[src/rtl/cpu_control_unit.sv]
// Multi-cycle fetch/decode/execute/writeback controller for the 8-bit processor.
// Build option: define CTRL_HALT_ON_ILLEGAL_EN to halt on an undefined opcode (default: execute it as a NOP).
module cpu_control_unit #(
  parameter logic [31:0] RESET_PC = 32'h0000_0000
) (
  input  logic        CLK,
  input  logic        RESET,
  input  logic [31:0] INSTRUCTION,
  input  logic        IMEM_READY,
  input  logic        ZERO,
  output logic        IMEM_READ,
  output logic [31:0] PC,
  output logic [2:0]  ALUOP,
  output logic [2:0]  READREG1,
  output logic [2:0]  READREG2,
  output logic [2:0]  WRITEREG,
  output logic        WRITEENABLE,
  output logic [7:0]  IMMEDIATE,
  output logic        IMM_SEL,
  output logic        NEG_SEL,
  output logic        ILLEGAL
);

  typedef enum logic [2:0] {
    S_FETCH,
    S_DECODE,
    S_EXECUTE,
    S_WRITEBACK
`ifdef CTRL_HALT_ON_ILLEGAL_EN
    , S_HALT
`endif
  } state_e;

  localparam logic [7:0] OP_LOADI = 8'h00;
  localparam logic [7:0] OP_MOV   = 8'h01;
  localparam logic [7:0] OP_ADD   = 8'h02;
  localparam logic [7:0] OP_SUB   = 8'h03;
  localparam logic [7:0] OP_AND   = 8'h04;
  localparam logic [7:0] OP_OR    = 8'h05;
  localparam logic [7:0] OP_J     = 8'h06;
  localparam logic [7:0] OP_BEQ   = 8'h07;
  localparam logic [7:0] OP_SRL   = 8'h08;

  state_e      state_q, state_d;
  logic [31:0] pc_q, pc_d;
  logic [31:0] ir_q, ir_d;
  logic        taken_q, taken_d;
  logic [2:0]  aluop_q, aluop_d;
  logic [2:0]  rr1_q, rr1_d;
  logic [2:0]  rr2_q, rr2_d;
  logic [2:0]  wr_q, wr_d;
  logic [7:0]  imm_q, imm_d;
  logic        imm_sel_q, imm_sel_d;
  logic        neg_sel_q, neg_sel_d;
  logic        we_q, we_d;
  logic        illegal_q, illegal_d;

  logic [7:0]  opcode;
  logic [2:0]  dec_aluop;
  logic        dec_imm_sel;
  logic        dec_neg_sel;
  logic        dec_writes;
  logic        dec_legal;
  logic [31:0] pc_plus4;
  logic [31:0] branch_target;
  logic        unused_ir_bits;

  assign opcode         = ir_q[31:24];
  assign pc_plus4       = pc_q + 32'd4;
  assign branch_target  = pc_plus4 + {{22{ir_q[23]}}, ir_q[23:16], 2'b00};
  assign unused_ir_bits = ^ir_q[15:11];

  // NOTE: every output of a combinational block gets a default first, so no path can infer a latch.
  always_comb begin
    dec_aluop   = 3'b000;
    dec_imm_sel = 1'b0;
    dec_neg_sel = 1'b0;
    dec_writes  = 1'b0;
    dec_legal   = 1'b1;
    case (opcode)
      OP_LOADI: begin dec_imm_sel = 1'b1; dec_writes = 1'b1; end
      OP_MOV:   dec_writes = 1'b1;
      OP_ADD:   begin dec_aluop = 3'b001; dec_writes = 1'b1; end
      OP_SUB:   begin dec_aluop = 3'b001; dec_neg_sel = 1'b1; dec_writes = 1'b1; end
      OP_AND:   begin dec_aluop = 3'b010; dec_writes = 1'b1; end
      OP_OR:    begin dec_aluop = 3'b011; dec_writes = 1'b1; end
      OP_J:     ;
      OP_BEQ:   begin dec_aluop = 3'b001; dec_neg_sel = 1'b1; end
      OP_SRL:   begin dec_aluop = 3'b100; dec_imm_sel = 1'b1; dec_writes = 1'b1; end
      default:  dec_legal = 1'b0;
    endcase
  end

  always_comb begin
    state_d   = state_q;
    pc_d      = pc_q;
    ir_d      = ir_q;
    taken_d   = taken_q;
    aluop_d   = aluop_q;
    rr1_d     = rr1_q;
    rr2_d     = rr2_q;
    wr_d      = wr_q;
    imm_d     = imm_q;
    imm_sel_d = imm_sel_q;
    neg_sel_d = neg_sel_q;
    we_d      = 1'b0;
    illegal_d = illegal_q;
    case (state_q)
      S_FETCH: begin
        if (IMEM_READY) begin
          ir_d    = INSTRUCTION;
          state_d = S_DECODE;
        end
      end
      S_DECODE: begin
        aluop_d   = dec_aluop;
        imm_sel_d = dec_imm_sel;
        neg_sel_d = dec_neg_sel;
        rr1_d     = ir_q[10:8];
        rr2_d     = ir_q[2:0];
        wr_d      = ir_q[18:16];
        // srl places its 3-bit shift amount on DATA2[7:5]
        imm_d     = (opcode == OP_SRL) ? {ir_q[2:0], 5'b0_0000} : ir_q[7:0];
        if (!dec_legal) illegal_d = 1'b1;
        state_d   = S_EXECUTE;
      end
      S_EXECUTE: begin
        taken_d = (opcode == OP_BEQ) & ZERO;
        we_d    = dec_writes;
`ifdef CTRL_HALT_ON_ILLEGAL_EN
        state_d = dec_legal ? S_WRITEBACK : S_HALT;
`else
        state_d = S_WRITEBACK;
`endif
      end
      S_WRITEBACK: begin
        pc_d    = ((opcode == OP_J) || taken_q) ? branch_target : pc_plus4;
        state_d = S_FETCH;
      end
`ifdef CTRL_HALT_ON_ILLEGAL_EN
      S_HALT: state_d = S_HALT;
`endif
      default: state_d = S_FETCH;
    endcase
  end

  // NOTE: sequential state uses non-blocking assignments so every flop samples pre-edge values.
  always_ff @(posedge CLK or posedge RESET) begin
    if (RESET) begin
      state_q   <= S_FETCH;
      pc_q      <= RESET_PC;
      ir_q      <= '0;
      taken_q   <= 1'b0;
      aluop_q   <= '0;
      rr1_q     <= '0;
      rr2_q     <= '0;
      wr_q      <= '0;
      imm_q     <= '0;
      imm_sel_q <= 1'b0;
      neg_sel_q <= 1'b0;
      we_q      <= 1'b0;
      illegal_q <= 1'b0;
    end else begin
      state_q   <= state_d;
      pc_q      <= pc_d;
      ir_q      <= ir_d;
      taken_q   <= taken_d;
      aluop_q   <= aluop_d;
      rr1_q     <= rr1_d;
      rr2_q     <= rr2_d;
      wr_q      <= wr_d;
      imm_q     <= imm_d;
      imm_sel_q <= imm_sel_d;
      neg_sel_q <= neg_sel_d;
      we_q      <= we_d;
      illegal_q <= illegal_d;
    end
  end

  assign IMEM_READ   = (state_q == S_FETCH) & ~RESET;
  assign PC          = pc_q;
  assign ALUOP       = aluop_q;
  assign READREG1    = rr1_q;
  assign READREG2    = rr2_q;
  assign WRITEREG    = wr_q;
  assign WRITEENABLE = we_q;
  assign IMMEDIATE   = imm_q;
  assign IMM_SEL     = imm_sel_q;
  assign NEG_SEL     = neg_sel_q;
  assign ILLEGAL     = illegal_q;

endmodule

[config.mk]
export PLATFORM = asap7
export DESIGN_NAME = cpu_control_unit
export DESIGN_NICKNAME = d
export VERILOG_FILES = /design/src/rtl/cpu_control_unit.sv
export SDC_FILE = /design/constraint.sdc
export NUM_CORES = 1
export LEC_CHECK = 0
export ABC_AREA = 1
export BUFFER_PORTS_ARGS = -buffer_cell BUFx2_ASAP7_75t_R
export CAP_MARGIN = 5
export CORE_MARGIN = 0.75
export CORE_UTILIZATION = 60
export CORNER = WC
export CTS_CLUSTER_DIAMETER = 30
export DETAILED_ROUTE_END_ITERATION = 16
export PLACE_DENSITY = 0.89
export SLEW_MARGIN = 20
export SYNTH_ARGS = -nofsm -noshare
export SYNTH_HDL_FRONTEND = slang
export SYNTH_SLANG_ARGS = --single-unit
[constraint.sdc]
# times in ps, capacitances in fF
create_clock -name CLK -period 1590 [get_ports CLK]
set_clock_uncertainty 5 [all_clocks]
set_input_delay 79.5 -clock CLK [delete_from_list [all_inputs] [get_ports CLK]]
set_output_delay 79.5 -clock CLK [all_outputs]
set_load 2 [all_outputs]
; ---- After elaboration in Yosys (flattened, before gate mapping)
; Index checks and enable logic that the tools add are counted.
[word_totals]
reg_bits = 92
input_bits = 36
output_inout_bits = 57
wordCells = 51
[op_classes]
n_addsub = 2
eq_ne = 12
muxes = 10
bitwise = 4
reduce_logical = 10
[ops]
columns = cell, count
row1 = "32-bit by 3-bit adder with 32-bit output, second input constant", 1
row2 = 32-bit adder, 1
row3 = "8-bit by 3-bit == test with 1-bit output, second input constant", 4
row4 = 32-bit two-way mux, 1
row5 = "8-bit by 2-bit == test with 1-bit output, second input constant", 2
row6 = 3-bit one-hot mux with 4 select lines, 1
row7 = 3-bit one-hot mux with 3 select lines, 1
row8 = 9-bit OR reduction, 1
row9 = "8-bit by 1-bit == test with 1-bit output, second input constant", 1
row10 = "8-bit by 4-bit == test with 1-bit output, second input constant", 1
row11 = 8-bit logical NOT, 1
row12 = 8-bit two-way mux, 1
row13 = 7-bit OR reduction, 1
row14 = "3-bit by 2-bit == test with 1-bit output, second input constant", 2
row15 = 1-bit two-way mux, 5
row16 = 2-bit AND reduction, 2
row17 = 2-bit OR reduction, 2
row18 = "3-bit by 1-bit == test with 1-bit output, second input constant", 1
row19 = 3-bit logical NOT, 1
row20 = 3-bit two-way mux, 1
row21 = 3-bit OR reduction, 1
row22 = 1-bit AND, 2
row23 = "2-bit != test, second input constant", 1
row24 = 1-bit inverter, 2
row25 = 1-bit logical OR, 1

; ---- Depth between registers and ports, before layout
; Gate-level depths: netlist of run 1.
[logic_depth]
word_depth = 5
ltp_mapped = 19
mapped_depth_nobuf = 18

; ---- Least setup slack after synthesis of run 1
; Ideal clock, no wire load.
[synth_path]
path_kind = input-to-output
from = in RESET
to = out IMEM_READ
t_arrival_ps = 622.8
setup_slack_ps = 882.7
cell_stages = 2
cell_sequence = INVx1 -> AND3x1
[synth_via]
elab_chain_len = 2
[synth_rtl]
columns = item, line_no
row1 = "start, declared", 7  ; input logic RESET,
row2 = 1-bit inverter, 180  ; assign IMEM_READ = (state_q == S_FETCH) & ~RESET;
row3 = 1-bit AND, 180
row4 = "end, declared", 11  ; output logic IMEM_READ,
; No other way between the ends.

; ---- Worst setup path in the final report of run 1
[layout_path]
from = reg pc_q[2] (netlist: PC[2])
to = reg pc_q[30] (netlist: PC[30])
[layout_via]
elab_chain_len = 3
[layout_rtl]
columns = item, line_no
row1 = "start, declared", 45  ; logic [31:0] pc_q, pc_d;
row2 = "start signal, assigned", 165  ; pc_q <= pc_d;
row3 = 32-bit by 3-bit adder with 32-bit output (*), 69  ; assign pc_plus4 = pc_q + 32'd4;
row4 = 32-bit adder, 70  ; assign branch_target = pc_plus4 + {{22{ir_q[23]}}, ir_q[23:16], 2'b00};
row5 = 32-bit two-way mux (*), 137  ; pc_d = ((opcode == OP_J) || taken_q) ? branch_target : pc_plus4;
; Every way passes the cells marked *; elsewhere a longest branch is shown, timed or not.
; A chain may end at the register's enable or synchronous reset.

==> results of run 1 <==
==> critical path: stages, from the launching register on <==
cell,delay (ps)
DFFASRHQNx1,132
NOR2x2,51
NAND2x2,68
NOR2x2,47
NAND2x2,50
NAND2x1,24
NAND2x1,35
XOR2x2,65
NAND2x2,36
INVx1,20
NAND2x1,29
OR2x2,44
NOR2x1,21
AND2x2,35
OAI21x1,21
AOI21x1,21
OAI21x1,24
==> power breakdown <==
| group | total [uW] | leakage (uW) | internal (uW) | switching, uW |
|---|---|---|---|---|
| combinational | 269 | 1.10 | 107 | 161 |
| sequential | 93.6 | 0.187 | 71.5 | 21.9 |
| clock | 31.8 | 0.0291 | 13.0 | 18.8 |
==> cells by family after synthesis <==
| family | share of synthesized area (%) |
|---|---|
| xor gates and xnor gates | 6.23 |
| buffers and inverters | 8.12 |
| AOI/OAI and AO/OA | 25.7 |
| DFF | 28.0 |
| adders and majority gates | 0.474 |
| other | 0.0768 |
| and+or+nand+nor | 31.5 |
==> per-stage QoR <==
stage          total power [uW]  std cells  util, %  setup slack, ps  instance area (um^2)
2_1_floorplan               323       1015        -              883                   118
3_3_place_gp                351       1172     67.1              816                   125
3_5_place_dp                356       1172     67.1              802                   125
4_1_cts                     387       1197     68.3              803                   127
5_1_grt                     408       1219     69.6              801                   129
6_report                    394       1219     69.6              829                   129
==> placed cells by master, fill, tap and decap left out, drive strengths merged, types with 3 or more instances in the layout <==
| cell type | instances |
|---|---|
| INV | 148 |
| NOR2 | 147 |
| BUF | 136 |
| NAND2 | 126 |
| AO21 | 104 |
| DFFASRHQN | 84 |
| TIEHI | 84 |
| OAI21 | 77 |
| AOI21 | 56 |
| XOR2 | 38 |
| NAND3 | 25 |
| AND2 | 18 |
| OA21 | 17 |
| AND3 | 12 |
| OAI22 | 8 |
| AO22 | 7 |
| XNOR2 | 6 |
| NOR3 | 6 |
| OR2 | 4 |
| AOI22 | 3 |
==> metal layers <==
layer | global-route usage (%) | part of all wire (%) | up-vias
M1 | - | - | 3235
M2 | 29.4 | 33 | 4740
M3 | 27.7 | 53 | 637
M4 | 2.81 | 12 | 76
M5 | 2.73 | 2.6 | 0
M6 | 0 | 0 | 0
M7 | 0 | 0 | -
==> flip-flops by register name, summed over array words and instances, names as in the netlist <==
signal / flops
ALUOP: 3
ILLEGAL: 1
IMMEDIATE: 8
IMM_SEL: 1
NEG_SEL: 1
PC: 30
READREG1: 3
READREG2: 3
WRITEENABLE: 1
WRITEREG: 3
ir_q: 27
state_q: 2
taken_q: 1
==> cell type report <==
cell class                      instances  area [um^2]
Inverter                              144         6.62
Tie cell                               86         3.76
Sequential cell                        84         31.8
Clock buffer                           12         1.34
Fill cell                             888         56.5
Tap cell                              100         2.92
Clock inverter                          4        0.394
Multi-Input combinational cell        665         72.7
Timing Repair Buffer                  124         9.81
==> timing repair <==
item,4_1_cts,5_1_grt
endpoints found under the setup margin,0,0
hold endpoints to repair,9,18
hold buffers,9,18
==> final timing paths <==
path / startpoint / end / slack (ps) / cells after the start
max: PC[2] / PC[30] / 829 / 16
min: RESET / PC[27] / 4 / 2
max reg2reg: PC[2] / PC[30] / 829 / 16
min reg2reg: ILLEGAL / ILLEGAL / 79 / 1
max in group asynchronous: RESET / ALUOP[2] / 1386 / 3
min in group CLK: IMEM_READY / state_q[0] / 8 / 2
==> impl_metrics.csv, run 1 <==
group,metric,value,unit
detailed_routing,routedWlPerCell,2.06,um
critical_path,cp-end-kind,"flip-flop",
global_routing,globalRouteOverflowTotal,0,
floorplan,rows,50,
detailed_routing,drt-m2-wl,825,um
logic_synthesis,synth_top_area_share,28.0,%
logic_synthesis,synth-seq-area-share,28.0,%
global_routing,grt_first_pass_wirelength,3800,um
logic_synthesis,synth_common_cells,"132 x INVx1, 128 x NOR2x1, 104 x AO21x1, 94 x NAND2x1, 84 x DFFASRHQNx1",
power_and_ir_drop,power_density,3050,mW/mm^2
logic_synthesis,synth.avg_cell_area,0.122,um^2
detailed_routing,wl_m4,294,um
cts,htree_levels,3,
hold_path,min_path_type,"in -> async",
logic_synthesis,synth_most_common_cell,"INVx1",
logic_synthesis,synth.area.top_cells,"DFFASRHQNx1 28%, NOR2x1 9.8%, AO21x1 8.0%, OAI21x1 7.9%, NAND2x1 7.2%",
status,status,"finished clean",
place,gp_congestion,0.589,
cells_and_area,finalNetCount,1152,
global_routing,track_usage,12.9,%
cts,cts.sinks,84,
detailed_routing,routed_wl,2510,um
place,io_buffers,85,
logic_synthesis,yosysWarnings,1,
detailed_routing,viasPerCell,7.13,
sta,hold_slack,4.04,ps
detailed_routing,drc,0,
critical_path,start_kind,"flip-flop",
detailed_routing,vias,8688,
cts,cts.clk_slew.worst_paths,43,ps
sta,fmax,1310,MHz
detailed_routing,drtIter0Drc,131,
logic_synthesis,async_reset_ff_share,100,%
floorplan,die-area,233,um^2
sta,finalCriticalPeriod,761,ps
critical_path,critPathKind,"reg -> reg",
detailed_routing,wl_m3,1320,um
floorplan,io_pins,93,
sta,worst_pin_slew,209,ps
sta,maxSlewViolCount,0,
logic_synthesis,syn_inst,931,
cells_and_area,drive_above_1_share,26.3,%
critical_path,cp_max_fo,7,
cells_and_area,num_antenna_cells,0,
place,dpl.hpwl,1870,um
logic_synthesis,synth_top_cell_by_area,"DFFASRHQNx1",
sta,rsz0062_at_grt,"no",
global_routing,grt_pass1_vias,7878,
logic_synthesis,synth.distinct_cells,41,
power_and_ir_drop,ir_worst_vdd,1.39,mV
logic_synthesis,synth_ff_type,"DFFASRHQNx1",
global_routing,grt_max_degree,55,
critical_path,arrival,825,ps
cts,insertion_delay,99,ps
floorplan,core,186,um^2
power_and_ir_drop,p_leak,1.32,uW
sta,period_share,47.9,%
sta,setup_viol,0,
floorplan,start_util,61.3,%
sta,finalHoldViolCount,0,
cts,clockBufferDepth,2,
cells_and_area,area_delta_synth_final,13.6,%
sta,max-slew-margin-rel,34.7,%
cts,cts_setup_buffers,0,
critical_path,cp.required,1654,ps
logic_synthesis,yosys_register_bits,84,
detailed_routing,drt-pass1-iter-count,4,
job,maxCapViolCount,0,
cts,cts_root_buf,"BUFx4",
logic_synthesis,syn_area,114,um^2
detailed_routing,ant_nets,0,
sta,setup-tns-final,0,ps
cts,cts_tree,"done",
floorplan,die_w,15.3,um
cts,cts_inserted_buffers,9,
floorplan,dieHeight,15.3,um
cts,cts_resized,0,
No activity file was read; power rests on OpenSTA's default activity.
==> inputs of run 2 (changes only) <==
clock period = 711 ps   (was 1590 ps; I/O delays follow)
==> run 2 against run 1 <==
  * The run now ends with setup timing unresolved
  * Non-clock buffer count up 76
  * First-iteration DRC count up 63%
  * Design area up 4.4%
  * Register-to-register slack worse by 830 ps
  * Routed wire length up 14%
  * Critical path type unchanged
  * Highest routed layer unchanged
==> impl_metrics.csv, run 2 (synthesis results as in run 1) <==
group,metric,value,unit
status,status,"complete, but fails checks",
status,violations,"setup timing",
detailed_routing,drt-pass1-iter-count,6,
cells_and_area,most-common-layout-cells,"191 x BUFx2, 128 x NOR2x1, 128 x INVx1",
critical_path,critPathKind,"reg -> reg",
sta,rsz0062_at_grt,"yes",
global_routing,grt_max_degree,60,
cells_and_area,drive_above_1_share,31.0,%
detailed_routing,routed_wl,2860,um
detailed_routing,drc,0,
cts,cts_tree,"done",
power_and_ir_drop,p_leak,1.41,uW
power_and_ir_drop,total_power,908,uW
floorplan,dieHeight,15.3,um
hold_path,min_from,"INSTRUCTION[10]",
sta,maxSlewViolCount,0,
cts,clockBufferDepth,2,
job,maxCapViolCount,0,
cells_and_area,final_cell_area,135,um^2
cells_and_area,largest_reg_flops,30,
sta,fin_ws,-5.41,ps
hold_path,hold_end,"ir_q[10]",
place,dpl.hpwl,1860,um
cts,cts.clk_slew.worst_paths,46,ps
floorplan,io_pins,93,
critical_path,r2r_end,"PC[25]",
sta,hold_slack,5.16,ps
cts,cts_inserted_buffers,9,
place,place_area,127,um^2
floorplan,core,186,um^2
place,io_buffers,85,
critical_path,ff2ff_setup_slack,-5,ps
place,gp_congestion,0.608,
sta,fmax,1400,MHz
global_routing,grt_first_pass_wirelength,4150,um
hold_path,min_path_type,"in -> reg",
detailed_routing,vias,9351,
critical_path,cp_max_fo,7,
sta,setup-tns-final,-13.4,ps
critical_path,arrival,783,ps
sta,worst_pin_slew,218,ps
critical_path,r2r-start,"PC[4]",
sta,finalHoldViolCount,0,
detailed_routing,ant_nets,0,
cells_and_area,area_delta_synth_final,18.6,%
detailed_routing,drtIter0Drc,213,
power_and_ir_drop,ir_worst_vdd,2.93,mV
sta,period_share,101,%
cts,insertion_delay,103,ps
power_and_ir_drop,power_density,6720,mW/mm^2
hold_path,whs_path_depth,4,
cts,cts_root_buf,"BUFx4",
cells_and_area,finalNetCount,1228,
cts,htree_levels,3,
floorplan,rows,50,
critical_path,cp.required,777,ps
detailed_routing,viasPerCell,7.22,
critical_path,cp-end-kind,"flip-flop",
global_routing,track_usage,14.1,%
floorplan,die_w,15.3,um
critical_path,ff2ff_path_depth,16,
sta,max-slew-margin-rel,31.8,%
floorplan,die-area,233,um^2
sta,setup_viol,4,
cells_and_area,layout_commonest_cell,"BUFx2",
cts,cts.sinks,84,
detailed_routing,routedWlPerCell,2.21,um
global_routing,grt_pass1_vias,8352,
sta,finalCriticalPeriod,716,ps
cells_and_area,num_antenna_cells,0,
floorplan,start_util,61.3,%
critical_path,start_kind,"flip-flop",
global_routing,globalRouteOverflowTotal,0,
cells_and_area,final_util,72.7,%
==> run 2: worst max-delay path by stage <==
stage / startpoint / to / slack [ps] / cells past startpoint
2_1_floorplan: PC[2] / PC[30] / 29 / 16
3_3_place_gp: PC[2] / PC[14] / 24 / 13
3_5_place_dp: PC[2] / PC[14] / 12 / 13
4_1_cts: PC[2] / PC[14] / 7 / 13
5_1_grt: PC[4] / PC[23] / -31 / 16
6_report: PC[4] / PC[25] / -5 / 16
==> run 2: metrics by stage <==
step	worst slack, ps	instances
6_report	-5.41	1295
5_1_grt	-30.5	1295
4_1_cts	7.16	1280
3_5_place_dp	11.7	1205
3_3_place_gp	23.8	1205
2_1_floorplan	29.5	1015
==> run 2: final cells by class <==
type	instances	area (um^2)
clock buffer	9	0.919
clock inverter	7	1.15
fill	800	50.8
inverter	144	6.60
multi-input combinational	665	72.8
sequential	84	31.8
tap	100	2.92
tie	86	3.76
timing repair buffer	200	15.1
==> run 2: per-layer routing <==
metal	GRT usage [%]	routed length [um]
M7	0	0
M6	0	0
M5	3.18	72
M4	3.02	380
M3	31.2	1550
M2	30.9	865
==> run 2: power breakdown <==
part / switching, uW / total, uW / leakage (uW) / internal (uW)
logic: 380 / 632 / 1.20 / 251
registers: 44.7 / 205 / 0.187 / 160
clock network: 47.4 / 70.8 / 0.0270 / 23.3
==> run 2: worst max-delay path: stages (launching register included) <==
cell,delay [ps]
DFFASRHQNx1,116
NOR2x1,41
NAND2x2,58
NOR2x2,46
NAND2x2,43
NOR2x1,30
INVx2,22
NAND2x1,27
NAND2x1,38
NAND2x2,33
NOR2x1,40
AND2x2,48
NAND2x1,15
AO21x1,41
NAND3x1,26
AOI21x1,27
OAI21x1,25
==> run 2: what timing repair did <==
action	in CTS	in global routing
endpoints found under the setup margin	0	12
hold buffers	59	0
resized for setup	0	1
hold endpoints to repair	86	0
setup buffers	0	13
==> inputs of run 3 (changes only) <==
PLACE_DENSITY = 0.86   (was 0.89)
==> run 3 against run 2 <==
  * The flow now finishes without violations
  * First-iteration DRC count rose by 26%
  * Clock power grew 3%
  * Maximum frequency increased by 2.9%
  * Sequential power down 2%
  * Critical path depth is 1 higher
  * Combinational power fell by 1%
  * Critical path type unchanged
==> impl_metrics.csv, run 3 (synthesis results as in run 1) <==
group,metric,value,unit
status,status,"finished clean",
place,dpl.hpwl,1880,um
cells_and_area,layout_commonest_cell,"BUFx2",
power_and_ir_drop,total_power,897,uW
sta,fmax,1440,MHz
detailed_routing,vias,8918,
power_and_ir_drop,switching_power,458,uW
cts,cts_inserted_buffers,9,
critical_path,cp_max_fo,5,
floorplan,dieHeight,15.3,um
power_and_ir_drop,combPwrFrac,69.5,%
floorplan,core,186,um^2
global_routing,globalRouteOverflowTotal,0,
critical_path,arrival,762,ps
critical_path,start_kind,"flip-flop",
floorplan,die-area,233,um^2
power_and_ir_drop,clock_power_share,8.1,%
power_and_ir_drop,seqPwrFrac,22.4,%
cells_and_area,most-common-layout-cells,"189 x BUFx2, 128 x NOR2x1, 128 x INVx1",
sta,worst_pin_slew,251,ps
cells_and_area,drive_above_1_share,31.0,%
global_routing,grt_first_pass_wirelength,4040,um
cells_and_area,finalNetCount,1227,
sta,finalHoldViolCount,0,
global_routing,track_usage,13.7,%
detailed_routing,ant_nets,0,
cts,cts.clk_slew.worst_paths,48,ps
cells_and_area,num_antenna_cells,0,
floorplan,start_util,61.3,%
critical_path,critPathKind,"reg -> reg",
floorplan,rows,50,
sta,setup_viol,0,
detailed_routing,drtIter0Drc,268,
sta,max-slew-margin-rel,21.5,%
floorplan,io_pins,93,
global_routing,grt_max_degree,53,
sta,hold_slack,6.90,ps
power_and_ir_drop,intPower,437,uW
sta,rsz0062_at_grt,"yes",
cells_and_area,multi_input_area,72.8,um^2
power_and_ir_drop,p_leak,1.39,uW
cts,insertion_delay,100,ps
cts,cts.sinks,84,
cts,clockBufferDepth,2,
sta,maxSlewViolCount,0,
floorplan,die_w,15.3,um
global_routing,grt_pass1_vias,8336,
cts,htree_levels,3,
power_and_ir_drop,switching_share,51.1,%
sta,period_share,97.9,%
critical_path,cp.required,777,ps
detailed_routing,routed_wl,2560,um
cts,cts_root_buf,"BUFx4",
cells_and_area,area_delta_synth_final,18.3,%
cells_and_area,seq_area,31.8,um^2
hold_path,min_path_type,"in -> reg",
place,gp_congestion,0.616,
power_and_ir_drop,power_density,6650,mW/mm^2
detailed_routing,drt-pass1-iter-count,4,
power_and_ir_drop,ir_worst_vdd,2.48,mV
detailed_routing,routedWlPerCell,1.98,um
place,io_buffers,85,
detailed_routing,drc,0,
critical_path,cp-end-kind,"flip-flop",
sta,finalCriticalPeriod,696,ps
detailed_routing,viasPerCell,6.89,
cells_and_area,nFillCells,858,
cells_and_area,largest_reg_flops,30,
cts,cts_tree,"done",
job,maxCapViolCount,0,
[run 3: worst paths after layout]
| path | from | endpoint | slack [ps] | cells past startpoint |
|---|---|---|---|---|
| hold / removal | INSTRUCTION[30] | ir_q[30] | 7 | 4 |
| setup / recovery | PC[13] | PC[31] | 15 | 17 |
| setup reg to reg | PC[13] | PC[31] | 15 | 17 |
| max in group asynchronous | RESET | PC[28] | 500 | 5 |
| min in group asynchronous | RESET | ir_q[20] | 12 | 4 |
| hold reg to reg | ir_q[4] | IMMEDIATE[4] | 75 | 1 |
[run 3: final cells by class]
cell class	instances	area share (%)
inverter	144	4.90
sequential	84	23.6
clock inverter	6	0.779
clock buffer	10	0.833
multi-input combinational	665	54.0
tie	86	2.79
tap	100	2.16
timing repair buffer	199	10.9
[run 3: per-layer routing]
layer / global-route usage [%] / part of all wire (%) / vias to the layer above / wire (um)
M1: - / - / 3384 / -
M2: 31.4 / 34 / 4856 / 867
M3: 29.2 / 52 / 606 / 1330
M4: 2.45 / 11 / 72 / 288
M5: 3.34 / 2.8 / 0 / 71
M6: 0 / 0 / 0 / 0
M7: 0 / 0 / - / 0
[run 3: repair_timing]
item                                    4_1_cts  5_1_grt
endpoints found under the setup margin        0       11
hold buffers                                 60        0
gates resized for setup                       0        2
hold endpoints to repair                     71        0
setup buffers                                 0        8
[run 3: stage by stage]
step | worst slack [ps] | util [%] | instance area [um^2] | setup TNS (ps) | std cells
after floorplan | 29.5 | - | 118 | 0 | 1015
after global routing | -3.43 | 72.5 | 135 | -3.98 | 1294
after CTS | 12.7 | 72.1 | 134 | 0 | 1286
final | 15.1 | 72.5 | 135 | 0 | 1294
after global placement | 19.0 | 68.6 | 128 | 0 | 1210
after detailed placement | 15.5 | 68.6 | 128 | 0 | 1210
[run 3: critical path, stage by stage, from the launching register on]
cell	delay, ps
DFFASRHQNx1	118
NOR2x1	41
NAND2x1	38
NOR2x1	34
NAND2x2	38
NOR2x1	37
NAND2x1	33
BUFx2	44
NAND3x1	21
NAND2x1	46
NAND2x1	32
NOR2x1	33
NAND2x1	22
NOR3x1	30
NOR2x1	28
NAND2x1	22
AOI21x1	17
OAI21x1	24
[run 3: power groups by stage]
stage	registers [uW]	logic [uW]	clock network (uW)
after floorplan	200	520	0
after global placement	202	599	0
after detailed placement	202	605	0
after CTS	200	612	73.0
after global routing	203	650	75.9
final	201	623	72.8
